**src/rtl/f_pc_sequencer_pkg.sv**
```systemverilog
// f_pc_sequencer_pkg: fetch-address constants and PC-sequencer FSM encodings
package f_pc_sequencer_pkg;
   localparam logic [31:0] RESET_PC = 32'h0000_3000;
   localparam logic [31:0] EXC_VEC  = 32'h0000_4180;
   localparam logic [31:0] IM_BASE  = 32'h0000_3000;
   localparam logic [31:0] IM_SIZE  = 32'h0000_3000;
   typedef enum logic [1:0] {
      FPC_RUN   = 2'd0,
      FPC_HOLD  = 2'd1,
      FPC_REDIR = 2'd2
   } fpc_state_e;
endpackage

```
**src/rtl/f_pc_sequencer_stall_counter.sv**
```systemverilog
// fpc_stall_counter: saturating stall-run counter with watchdog compare
module fpc_stall_counter #(
   parameter int unsigned W = 8,
   parameter logic [W-1:0] LIMIT = W'(200)
) (
   input  logic         clk,
   input  logic         reset,
   input  logic         inc,
   output logic [W-1:0] cnt,
   output logic         timeout
);
   // any cycle that is not a held stall ends the run
   always_ff @(posedge clk)
      cnt <= (!reset || !inc) ? '0 : cnt + {{(W-1){1'b0}}, ~&cnt};
   assign timeout = cnt >= LIMIT;
endmodule

```
**src/rtl/f_pc_sequencer.sv**
```systemverilog
// f_pc_sequencer: F-stage PC register with stall hold, exception/ERET redirect,
// delay-slot tracking, fetch AdEL detection and a stall-run watchdog
module f_pc_sequencer
   import f_pc_sequencer_pkg::*;
#(
   parameter int unsigned  STALL_W     = 8,
   parameter logic [STALL_W-1:0] STALL_LIMIT = STALL_W'(200)
) (
   input  logic               clk,
   input  logic               reset,
   input  logic               stall,
   input  logic [31:0]        npc,
   input  logic               D_is_jump,
   input  logic               exc_req,
   input  logic               eret,
   input  logic [31:0]        epc,
   output logic [31:0]        F_PC,
   output logic               F_BD,
   output logic               F_excAdEL,
   output logic [1:0]         state_o,
   output logic [STALL_W-1:0] stall_cnt,
   output logic               stall_timeout
);
   fpc_state_e state, next_state;
   logic redir, hold;
   localparam logic [32:0] IM_END = {1'b0, IM_BASE} + {1'b0, IM_SIZE};
   assign redir = exc_req | eret;
   assign hold  = stall & ~redir;
   always_ff @(posedge clk)
      state <= !reset ? FPC_RUN : next_state;
   always_comb
      next_state = redir ? FPC_REDIR : stall ? FPC_HOLD : FPC_RUN;
   always_comb
      state_o = state;
   always_ff @(posedge clk) begin
      if (!reset) begin
         F_PC <= RESET_PC;
         F_BD <= 1'b0;
      end else if (redir) begin
         F_PC <= exc_req ? EXC_VEC : epc;
         F_BD <= 1'b0;
      end else if (!stall) begin
         F_PC <= npc;
         F_BD <= D_is_jump;
      end
   end
   assign F_excAdEL = (|F_PC[1:0]) | (F_PC < IM_BASE) | ({1'b0, F_PC} >= IM_END);
   fpc_stall_counter #(.W(STALL_W), .LIMIT(STALL_LIMIT)) u_stall_counter (
      .clk     (clk),
      .reset   (reset),
      .inc     (hold),
      .cnt     (stall_cnt),
      .timeout (stall_timeout)
   );
endmodule

```
**config.mk**
```make
export PLATFORM = ihp-sg13g2
export DESIGN_NAME = f_pc_sequencer
export DESIGN_NICKNAME = d
export VERILOG_FILES = /design/src/rtl/f_pc_sequencer_pkg.sv /design/src/rtl/f_pc_sequencer_stall_counter.sv /design/src/rtl/f_pc_sequencer.sv
export SDC_FILE = /design/constraint.sdc
export NUM_CORES = 1
export LEC_CHECK = 0
export BUFFER_PORTS_ARGS = -buffer_cell sg13g2_buf_2
export CAP_MARGIN = 15
export CORE_UTILIZATION = 44
export CTS_CLUSTER_SIZE = 5
export DETAILED_ROUTE_END_ITERATION = 16
export PLACE_DENSITY = 0.87
export SYNTH_ARGS = -nofsm -noshare
export SYNTH_HDL_FRONTEND = slang
export SYNTH_SLANG_ARGS = --single-unit
```
**constraint.sdc**
```tcl
create_clock -name clk -period 0.88 [get_ports clk]
set_clock_uncertainty 0.1 [all_clocks]
set_input_delay 0.088 -clock clk [delete_from_list [all_inputs] [get_ports clk]]
set_output_delay 0.088 -clock clk [all_outputs]
set_load 0.02 [all_outputs]
```
; After elaboration in Yosys (flattened, before gate mapping)
; Index checks and enable logic that the tools add are counted.
[word_totals]
ram_bits = 0
elab_cells = 28
n_memories = 0
latchBits = 0
out_inout_bits = 45
rom_bits = 0
reg_bits = 43
[classes]
order_cmp = 3
shifts = 0
eq_ne = 1
muxes = 5
n_addsub = 1
div = 0
bitwise_logic = 6
multipliers = 0
reduce_logical = 7
[op_table]
columns = op, count
row1 = 32-bit two-way mux, 3
row2 = "32-bit by 15-bit >= comparator with 1-bit output, second input constant", 1
row3 = "32-bit by 14-bit < comparator with 1-bit output, second input constant", 1
row4 = 8-bit by 1-bit adder with 8-bit output, 1
row5 = "8-bit >= comparator, second input constant", 1
row6 = 8-bit AND reduction, 1
row7 = 2-bit OR reduction, 2
row8 = 1-bit zero test, 3
row9 = 1-bit bitwise OR, 3
row10 = 2-bit two-way mux, 1
row11 = "2-bit by 1-bit != test with 1-bit output, second input constant", 1
row12 = 1-bit inverter, 2
row13 = 1-bit bitwise AND, 1
row14 = 1-bit logical OR, 1
row15 = 1-bit two-way mux, 1

; Longest topological paths before layout
; Gate-level depths: netlist of run 1.
[depth]
depth_word = 5
depth_mapped = 6

; Hierarchy
; From an unflattened synthesis of run 1, not the netlist that was laid out.
[unflattened]
hier_cells = 242
hier_area_um2 = 3940.8
[by_module_without_submodules]
columns = module, cells_per_inst, seq_area_each_um2, instances, area_each_um2
row1 = f_pc_sequencer, 198, 1714.6, 1, 3213.2
row2 = fpc_stall_counter, 44, 391.9, 1, 727.6

; Least setup slack after synthesis of run 1
; Ideal clock, no wire load.
[synth_path]
path_type = reg2reg
start = register u_stall_counter.cnt[1]
end = register u_stall_counter.cnt[6]
synth_period_minus_slack_ns = 0.958
path_stages_with_launch = 5
setup_slack_ns = -0.078
n_path_buf = 1
required_time_ns = 0.660
arrival_ns = 0.739
cell_sequence = dfrbpq_1 and4_1 buf_1 and4_1 nor3_1
[synth_between]
elab_chain_len = 3
[synth_rtl]
columns = item, line_no
row1 = from (decl), f_pc_sequencer_stall_counter.sv:9  ; output logic [W-1:0] cnt,
row2 = from (signal assigned), f_pc_sequencer_stall_counter.sv:14  ; cnt <= (!reset || !inc) ? '0 : cnt + {{(W-1){1'b0}}, ~&cnt};
row3 = 8-bit AND reduction, f_pc_sequencer_stall_counter.sv:14
row4 = 1-bit zero test, f_pc_sequencer_stall_counter.sv:14
row5 = 8-bit by 1-bit adder with 8-bit output (*), f_pc_sequencer_stall_counter.sv:14
; Mark *: on every way between the ends. The rest lies on a longest branch, timed or not.
; A chain may end at the register's enable or synchronous reset.

; Final worst setup path of run 1
[layout_path]
start = register F_PC[22]
end = output port F_excAdEL
[layout_between]
elab_chain_len = 3
word_cells_on_any_way = 4
classes_between = order compare (2) / bitwise (2)
[layout_rtl]
columns = item, line_no
row1 = from (decl), f_pc_sequencer.sv:17  ; output logic [31:0] F_PC,
row2 = from (signal assigned), f_pc_sequencer.sv:40  ; F_PC <= exc_req ? EXC_VEC : epc;
row3 = from (signal assigned), f_pc_sequencer.sv:43  ; F_PC <= npc;
row4 = 32-bit by 14-bit < comparator with 1-bit output, f_pc_sequencer.sv:47  ; assign F_excAdEL = (|F_PC[1:0]) | (F_PC < IM_BASE) | ({1'b0, F_PC} >= IM_END);
row5 = 1-bit bitwise OR, f_pc_sequencer.sv:47
row6 = 1-bit bitwise OR (*), f_pc_sequencer.sv:47
row7 = to (decl), f_pc_sequencer.sv:19  ; output logic F_excAdEL,
; Marks and branches as above.

==> results of run 1 <==
-- how the worst min path moves through the flow --
stage / start / end
CTS: epc[12] / F_PC[12]
floorplan: reset / F_PC[12]
finish: epc[13] / F_PC[13]
global placement: F_PC[4] / F_PC[4]
detailed placement: F_PC[9] / F_PC[9]
global route: epc[13] / F_PC[13]
-- what timing repair did --
item                       CTS  global route
hold buffers                 7             0
setup endpoints to repair    3            10
resized for setup            6            19
setup buffers                0             5
hold endpoints to repair     4             0
pin swaps                    0            17
cloned                       0             0
-- metal layers --
layer	routed length [um]	up-vias	track usage (%)
Metal3	3910	78	11.3
Metal1	-	1247	-
Metal2	6650	978	25.9
Metal5	0	-	0
Metal4	498	0	0.136
-- final cells by class --
cell class	count	share of cell area, %
Sequential cell	43	33.9
Multi-Input combinational cell	152	28.1
Timing Repair Buffer	176	27.7
Tie cell	43	4.97
Inverter	30	2.60
Clock buffer	11	2.31
Clock inverter	5	0.433
-- metrics by stage --
stage               worst slack (ps)  instance area (sq um)  setup TNS (ps)
global route                    -391                   6290            -837
detailed placement             -52.0                   5820            -304
CTS                             -313                   6130            -377
floorplan                      -11.0                   4460           -11.0
finish                          -283                   6290            -400
global placement               -12.0                   5820           -21.4
-- logic make-up (layout without fill, tap and decap cells) --
kind of cell           after synthesis  count (layout)  synth area share, %
AO/OA/AOI/OAI                       49              49                 10.8
buffers and inverters               46             222                 8.20
flip-flops                          43              43                 51.2
multiplexers                        29              29                 12.8
other                                1              43                0.176
AND/OR/NAND/NOR                     74              74                 16.9
-- where the power goes --
part,internal (W),switching [W]
clock,0.000419,0.000469
sequential,0.00272,0.0000306
combinational,0.000298,0.000269
-- cell usage in the layout (no fill, tap or decap), types with 13 or more instances in the layout --
master    count
buf_1        37
buf_2       120
buf_4        14
dfrbpq_1     30
dfrbpq_2     13
inv_1        35
mux2_1       29
nand3_1      29
o21ai_1      38
tiehi        43
-- flip-flops by register name, indices dropped and copies added (netlist names) --
signal and cells:
F_PC 32, u_stall_counter.cnt 8, state_o 2, F_BD 1
-- worst max-delay path, delay by kind of cell (launching register included) --
kind                   cells  cell delay [ps]
DFF                        1              190
and+or+nand+nor            3              440
buffers and inverters      1              130
==> results.md, run 1 <==
* Status: finished with violations
* Failing checks: negative setup slack
* Top FF cell, synth: dfrbpq_1
* Unique cell type count in the Yosys netlist at 23
* Max Cap Viol at 0
* Crit-path slowest cell: dfrbpq_2
* CP Capture Type: primary output
* Netlist Area Pre-Place at 0.00412 sq mm
* Diode count at 0
* First-pass GRT wire length at 16.8 mm
* Routed wire length at 11.1 mm
* Syn Inst Count at 242
* Final hold vios at 0
* Fill cells at 463
* Setup WS post-layout at -283 ps
* Die X-Extent at 132 um
* Mean number of vias per cell at 5.01
* Routability cong. at 0.565
* Post-synth top area cell: dfrbpq_1
* Critical Path RT at 690 ps
* Hold Worst Slack at 23.2 ps
* Post-Place Cells at 432
* Detail Placement HPWL at 9.00 mm
* Post-route ant nets at 0
* Slowest stage delay, CP at 190 ps
* Count leader, synth: dfrbpq_1
* Core area at 0.00907 sq mm
* Peak VDD IR at 0.00737 V
* Clock buffer depth at 2
* Drt wl/cell at 24.1 um
* Synth top area share at 51.2%
* Syn Area/Cell at 17.0 sq um
* Die Y at 132 um
* Crit-path cells: nor4_2 -> and3_1 -> nand4_1 -> buf_2
* Worst Hold Class: in -> reg
* Worst R2R End: u_stall_counter.cnt[7]
* GRT Total Usage at 8.84%
* Crit Path Max Fanout at 2
* Residual DRC count at 0
* Slew Viols, Final at 0
* Gr ovfl total at 0
* Final setup fails at 4
* CTS sink cnt at 43
* Std cell rows at 25
* Synth area leaders: dfrbpq_1 (51%), mux2_1 (13%), o21ai_1 (8.4%)
* Starting density of the core at 45.4%
* Reg area at 0.00213 sq mm
* Die area at 0.0174 sq mm
* Final Util at 69.3%
* Worst-Skew Late Latency at 220 ps
* Crit path to: F_excAdEL
* Number of tap instances at 0
* Flops & latches, synth at 43
* Initial antenna violation count at 0
* Cell leakage power at 214 nW
* CP Class: reg -> out
* Min-Delay Path Depth at 4
* Reg2reg start: u_stall_counter.cnt[4]
* Ratio of cells with drive above 1 in the final layout at 37.6%
* CTS buffer count at 9
* Max-fanout violation count at 0
* CTS tree: built
* Unrepaired setup endpoints after global routing: true
* Least-Margin Pin Slew at 190 ps
* Number of global-route vias before repair at 2431
* Critical Path Start: F_PC[22]
* Reg2reg setup slack at -50 ps
* Pwr/cell area at 670 mW/mm^2
* Fin crit period at 1160 ps
* Fin crit share at 132%
* Root buffer cell: buf_4
* Nets at 525
* Worst reg2reg path depth at 3
* Count of buffers from port buffering at 114
* CP startpoint kind: flop
* Most frequent cells after synthesis: dfrbpq_1 (43), o21ai_1 (38), inv_1 (30)
* Area of the multi-input gates at 0.00177 sq mm
* Total power at 0.00421 W
* Detailed Routing Iterations Pass 1 at 4
* Boundary Pins at 115
* Via count at 2303
* Pin count of the biggest net entering global routing at 9
* Reg clk slew, reported paths at 50 ps
* Layout area overhead at 52.7%
* Register area share after synthesis at 51.2%
* Achievable Freq at 0.860 GHz
* First DRT Iteration DRCs at 149
* Synth warn at 1
* Arr. time, crit path at 970 ps
* H-tree depth at 3
* Final non-filler cell total at 460
* Slew margin rel. at 92.4%
No activity file was read; power rests on OpenSTA's default activity.
==> run 2, diff against run 1 <==
--- a/config.mk
+++ b/config.mk
@@ -10,7 +10,9 @@
 export CORE_UTILIZATION = 44
 export CTS_CLUSTER_SIZE = 5
 export DETAILED_ROUTE_END_ITERATION = 16
+export GPL_ROUTABILITY_DRIVEN = 0
 export PLACE_DENSITY = 0.87
+export SETUP_SLACK_MARGIN = 0.15
 export SYNTH_ARGS = -nofsm -noshare
 export SYNTH_HDL_FRONTEND = slang
 export SYNTH_SLANG_ARGS = --single-unit
==> results.md, run 2 (synthesis gave the netlist of run 1 again) <==
* Area of the multi-input gates at 0.00179 sq mm (was 0.00177 sq mm)
* Most common cell after layout, fill and taps aside: buf_2 (unchanged)
* Slew Viols, Final at 0 (unchanged)
* Int Pwr at 0.00366 W (was 0.00344 W)
* Initial antenna violation count at 0 (unchanged)
* Final non-filler cell total at 494 (was 460)
* CTS sink cnt at 43 (unchanged)
* Top reg by flops: F_PC (unchanged)
* Clock buffer depth at 2 (unchanged)
* Mean number of vias per cell at 5.69 (was 5.01)
* Final Util at 86.3% (was 69.3%)
* Least-Margin Pin Slew at 261 ps (was 190 ps)
* Max reg flops at 32 (unchanged)
* H-tree depth at 3 (unchanged)
* Reg clk slew, reported paths at 50 ps (about the same)
* Number of global-route vias before repair at 2572 (was 2431)
* Post-Place Cells at 438 (was 432)
* Setup WS post-layout at -322 ps (was -283 ps)
* Starting density of the core at 45.4% (unchanged)
* Crit-path cells: nor4_1 -> nand4_1 -> buf_2 (was nor4_2 -> and3_1 -> nand4_1 -> buf_2)
* Number of tap instances at 0 (unchanged)
* Nets at 559 (was 525)
* Status: finished with violations (unchanged)
* Critical Path RT at 690 ps (about the same)
* Arr. time, crit path at 1010 ps (was 970 ps)
* Worst reg2reg path depth at 5 (was 3)
* Post-route ant nets at 0 (unchanged)
* Detailed Routing Iterations Pass 1 at 4 (unchanged)
* Via count at 2812 (was 2303)
* Fill cells at 268 (was 463)
* Reg area at 0.00218 sq mm (was 0.00213 sq mm)
* Min-Delay Path Depth at 4 (unchanged)
* Fin crit period at 1200 ps (was 1160 ps)
* Failing checks: negative setup slack (unchanged)
* Die area at 0.0174 sq mm (unchanged)
* Cell leakage power at 185 nW (was 214 nW)
* Diode count at 0 (unchanged)
* Unrepaired setup endpoints after global routing: true (unchanged)
* Slew margin rel. at 89.6% (was 92.4%)
* Metal2 Wirelength at 9.03 mm (was 6.65 mm)
* Peak VDD IR at 0.00518 V (was 0.00737 V)
* Max-fanout violation count at 0 (unchanged)
* Worst-Skew Late Latency at 230 ps (was 220 ps)
* Most frequent cells in the layout: buf_2 (90), buf_8 (53), tiehi (43) (was buf_2 (120), tiehi (43), o21ai_1 (38))
* Setup TNS at -893 ps (was -400 ps)
* CP Capture Type: primary output (unchanged)
* Die Y at 132 um (unchanged)
* CP startpoint kind: flop (unchanged)
* Sw Pwr at 0.000914 W (was 0.000769 W)
* Slowest stage delay, CP at 260 ps (was 190 ps)
* Core area at 0.00907 sq mm (unchanged)
* Detail Placement HPWL at 8.79 mm (was 9.00 mm)
* Worst Hold Class: in -> reg (unchanged)
* Max Cap Viol at 0 (unchanged)
* Count of buffers from port buffering at 114 (unchanged)
* Metal3 routed WL at 4.89 mm (was 3.91 mm)
* CP Class: reg -> out (unchanged)
* Die X-Extent at 132 um (unchanged)
* Root buffer cell: buf_4 (unchanged)
* CTS tree: built (unchanged)
* Flop pwr share at 61.1% (was 65.4%)
* First DRT Iteration DRCs at 342 (was 149)
* First-pass GRT wire length at 17.6 mm (was 16.8 mm)
* Ratio of cells with drive above 1 in the final layout at 48.6% (was 37.6%)
* Crit Path Max Fanout at 3 (was 2)
* Final hold vios at 0 (unchanged)
* Pwr/cell area at 584 mW/mm^2 (was 670 mW/mm^2)
* Switching Fraction at 20.0% (was 18.3%)
* Clock share of power at 20.8% (was 21.1%)
* Boundary Pins at 115 (unchanged)
* GRT Total Usage at 9.36% (was 8.84%)
* Std cell rows at 25 (unchanged)
* Crit-path slowest cell: nor4_1 (was dfrbpq_2)
* Pin count of the biggest net entering global routing at 9 (unchanged)
* Top sig layer: Metal5 (was Metal4)
* Fin crit share at 137% (was 132%)
* Routed wire length at 15.2 mm (was 11.1 mm)
* Worst slack, placed at -77.2 ps (was -52.0 ps)
* CTS buffer count at 9 (unchanged)
* Residual DRC count at 0 (unchanged)
* Achievable Freq at 0.832 GHz (was 0.860 GHz)
* Layout area overhead at 90.3% (was 52.7%)
* Total power at 0.00458 W (was 0.00421 W)
* Drt wl/cell at 30.9 um (was 24.1 um)
* Final setup fails at 10 (was 4)
* Gr ovfl total at 0 (unchanged)
* Metal4 routed WL at 1.27 mm (was 498 um)
* Combinational fraction of design power at 18.2% (was 13.5%)
run 2: layer usage:
layer	GRT usage [%]	up-vias
Metal5	0	-
Metal3	12.0	159
Metal4	0.435	9
Metal1	-	1324
Metal2	27.1	1320
run 2: final timing paths:
check / start / slack [ps] / endpoint
worst max register to register: u_stall_counter.cnt[1] / -150 / u_stall_counter.cnt[3]
worst min register to register: F_PC[2] / 230 / F_PC[2]
worst min-delay path: epc[12] / 10 / F_PC[12]
worst max-delay path: F_PC[31] / -320 / F_excAdEL
run 2: stage by stage:
step           hold slack (ps)  instance area (sq um)
3_3_place_gp               187                   5880
4_1_cts                   15.8                   7090
3_5_place_dp               188                   5880
5_1_grt                   5.45                   7830
2_1_floorplan             53.4                   4590
6_report                  14.3                   7830
run 2: power groups by stage:
stage | registers (W) | logic, W | clock network, W
6_report | 0.00279 | 0.000831 | 0.000951
5_1_grt | 0.00280 | 0.000876 | 0.00103
4_1_cts | 0.00277 | 0.000671 | 0.000896
3_5_place_dp | 0.00279 | 0.000542 | 0
3_3_place_gp | 0.00279 | 0.000528 | 0
2_1_floorplan | 0.00283 | 0.000244 | 0
run 2: critical path, delay by kind of cell, from the launching register on:
kind / cells / cell delay, ps
buffers and inverters: 1 / 140
flip-flops: 1 / 210
AND/OR/NAND/NOR: 2 / 430
run 2: layout make-up:
class                           instances  area share (%)
Sequential cell                        43            27.8
Multi-Input combinational cell        152            22.8
Inverter                               30            2.27
Clock inverter                          5           0.347
Timing Repair Buffer                  210            40.9
Clock buffer                           11            1.85
Tie cell                               43            3.98
run 2: repair_timing:
item,4_1_cts,5_1_grt
resized for setup,81,73
endpoints found under the setup margin,43,62
pin swaps,7,9
hold endpoints to repair,4,0
hold buffers,7,0
gates cloned,0,0
setup buffers,17,16
==> run 3, diff against run 2 <==
--- a/config.mk
+++ b/config.mk
@@ -11,8 +11,8 @@
 export CTS_CLUSTER_SIZE = 5
 export DETAILED_ROUTE_END_ITERATION = 16
 export GPL_ROUTABILITY_DRIVEN = 0
+export GPL_TIMING_DRIVEN = 0
 export PLACE_DENSITY = 0.87
-export SETUP_SLACK_MARGIN = 0.15
 export SYNTH_ARGS = -nofsm -noshare
 export SYNTH_HDL_FRONTEND = slang
 export SYNTH_SLANG_ARGS = --single-unit
==> results.md, run 3 (synthesis gave the netlist of run 1 again) <==
* Status: finished with violations (unchanged)
* Failing checks: negative setup slack (unchanged)
* Max Cap Viol at 0 (unchanged)
* Pin count of the biggest net entering global routing at 9 (unchanged)
* Sink of the worst hold path: F_PC[12] (unchanged)
* Arr. time, crit path at 980 ps (was 1010 ps)
* Fin crit period at 1170 ps (was 1200 ps)
* Final hold vios at 0 (unchanged)
* Most common cell after layout, fill and taps aside: buf_2 (unchanged)
* Final Util at 68.4% (was 86.3%)
* Clock buffer depth at 2 (unchanged)
* Achievable Freq at 0.858 GHz (was 0.832 GHz)
* CP Capture Type: primary output (unchanged)
* Mean number of vias per cell at 5.07 (was 5.69)
* GR Util Metal2 at 23.8% (was 27.1%)
* Most frequent cells in the layout: buf_2 (125), tiehi (43), o21ai_1 (38) (was buf_2 (90), buf_8 (53), tiehi (43))
* Worst R2R End: u_stall_counter.cnt[7] (was u_stall_counter.cnt[3])
* Setup WS post-layout at -286 ps (was -322 ps)
* Layout area overhead at 50.6% (was 90.3%)
* Worst reg2reg path depth at 4 (was 5)
* Slew Viols, Final at 0 (unchanged)
* Reg2reg start: u_stall_counter.cnt[4] (was u_stall_counter.cnt[1])
* Grt Metal4 use at 0.408% (was 0.435%)
* Metal2 Wirelength at 6.45 mm (was 9.03 mm)
* Worst Hold Class: in -> reg (unchanged)
* Core area at 0.00907 sq mm (unchanged)
* Gr ovfl total at 0 (unchanged)
* Detail Placement HPWL at 8.63 mm (was 8.79 mm)
* Reg2reg setup slack at -20 ps (was -150 ps)
* CTS tree: built (unchanged)
* Post-route ant nets at 0 (unchanged)
* Slew margin rel. at 90.5% (was 89.6%)
* Number of tap instances at 0 (unchanged)
* Ratio of cells with drive above 1 in the final layout at 38.9% (was 48.6%)
* Reg clk slew, reported paths at 50 ps (about the same)
* Root buffer cell: buf_4 (unchanged)
* Fill cells at 469 (was 268)
* Flop pwr share at 65.9% (was 61.1%)
* CP Class: reg -> out (unchanged)
* Int Pwr at 0.00343 W (was 0.00366 W)
* Residual DRC count at 0 (unchanged)
* Clock share of power at 21.0% (was 20.8%)
* Peak VDD IR at 0.0145 V (was 0.00518 V)
* Sw Pwr at 0.000755 W (was 0.000914 W)
* Hold Worst Slack at 13.9 ps (was 14.3 ps)
* Die area at 0.0174 sq mm (unchanged)
* Starting density of the core at 45.4% (unchanged)
* Via count at 2292 (was 2812)
* CTS sink cnt at 43 (unchanged)
* Die X-Extent at 132 um (unchanged)
* First-pass GRT wire length at 15.9 mm (was 17.6 mm)
* Max reg flops at 32 (unchanged)
* Diode count at 0 (unchanged)
* GRT Total Usage at 8.39% (was 9.36%)
* Post-Place Cells at 410 (was 438)
* Pwr/cell area at 676 mW/mm^2 (was 584 mW/mm^2)
* Worst slack, placed at -403 ps (was -77.2 ps)
* Crit Path Max Fanout at 3 (unchanged)
* Worst-Skew Late Latency at 230 ps (about the same)
* GR Util Metal3 at 11.1% (was 12.0%)
* Cell leakage power at 218 nW (was 185 nW)
* Drt wl/cell at 24.0 um (was 30.9 um)
* Detailed Routing Iterations Pass 1 at 4 (unchanged)
* CP startpoint kind: flop (unchanged)
* Hold Startpoint: epc[12] (unchanged)
* Max-fanout violation count at 0 (unchanged)
* H-tree depth at 3 (unchanged)
* Number of global-route vias before repair at 2355 (was 2572)
* Metal4 routed WL at 279 um (was 1.27 mm)
* Fin crit share at 132% (was 137%)
* Die Y at 132 um (unchanged)
* Nets at 517 (was 559)
* Unrepaired setup endpoints after global routing: true (unchanged)
* Switching Fraction at 18.0% (was 20.0%)
* Metal3 routed WL at 4.11 mm (was 4.89 mm)
* Combinational fraction of design power at 13.1% (was 18.2%)
* Top reg by flops: F_PC (unchanged)
* Min-Delay Path Depth at 4 (unchanged)
* Least-Margin Pin Slew at 237 ps (was 261 ps)
* Final non-filler cell total at 452 (was 494)
* Count of buffers from port buffering at 113 (was 114)
* Routed wire length at 10.8 mm (was 15.2 mm)
* Critical Path RT at 690 ps (about the same)
* Std cell rows at 25 (unchanged)
* First DRT Iteration DRCs at 183 (was 342)
* Initial antenna violation count at 0 (unchanged)
* Boundary Pins at 115 (unchanged)
* CTS buffer count at 9 (unchanged)
* Final setup fails at 3 (was 10)
* Most Crowded Layer GR: Metal2 (unchanged)
run 3: stage by stage:
| stage | setup TNS (ps) | total power, W | area, sq um |
|---|---|---|---|
| after floorplan | -11.0 | 0.00306 | 4460 |
| after global placement | -3790 | 0.00327 | 5490 |
| after detailed placement | -9740 | 0.00330 | 5580 |
| after CTS | -305 | 0.00421 | 6030 |
| after global routing | -647 | 0.00435 | 6200 |
| final | -314 | 0.00419 | 6200 |
run 3: power groups by stage:
stage	Combinational, W	Clock (W)	Sequential (W)
5_1_grt	0.000596	0.000986	0.00276
4_1_cts	0.000540	0.000907	0.00276
3_3_place_gp	0.000476	0	0.00279
2_1_floorplan	0.000232	0	0.00283
3_5_place_dp	0.000504	0	0.00279
6_report	0.000549	0.000879	0.00276
run 3: layout make-up:
| class | count | area, sq um | area share (%) |
|---|---|---|---|
| plain buffers | 16 | 194 | 3.13 |
| flip-flops and latches | 43 | 2130 | 34.4 |
| inverters | 30 | 163 | 2.63 |
| clock buffers | 11 | 145 | 2.34 |
| clock inverters | 5 | 27.2 | 0.439 |
| tie cells | 43 | 312 | 5.03 |
| multi-input cells | 152 | 1760 | 28.4 |
| repair buffers | 152 | 1470 | 23.6 |
run 3: worst max-delay path by stage:
stage / from / endpoint / slack (ps) / cells after the start
after floorplan: F_PC[29] / F_excAdEL / -10 / 3
after detailed placement: reset / F_PC[24] / -400 / 8
after CTS: F_PC[23] / F_excAdEL / -300 / 4
after global placement: reset / F_PC[18] / -170 / 6
final: F_PC[23] / F_excAdEL / -290 / 4
after global routing: F_PC[23] / F_excAdEL / -360 / 4
run 3: what timing repair did:
item,4_1_cts,5_1_grt
endpoints found under the hold margin,7,0
pin swaps,7,9
setup buffers,7,9
hold buffers,10,0
gates resized for setup,18,18
endpoints found under the setup margin,27,27
run 3: critical path, stage by stage, from the launching register on:
cell      delay (ps)
dfrbpq_2         200
nor4_2           150
and3_1           160
nand4_1          110
buf_2            140
run 3: per-layer routing:
| metal | up-vias | share of wire (%) |
|---|---|---|
| Metal3 | 57 | 38 |
| Metal1 | 1237 | - |
| Metal4 | 0 | 2.6 |
| Metal2 | 998 | 60 |
| Metal5 | - | 0 |
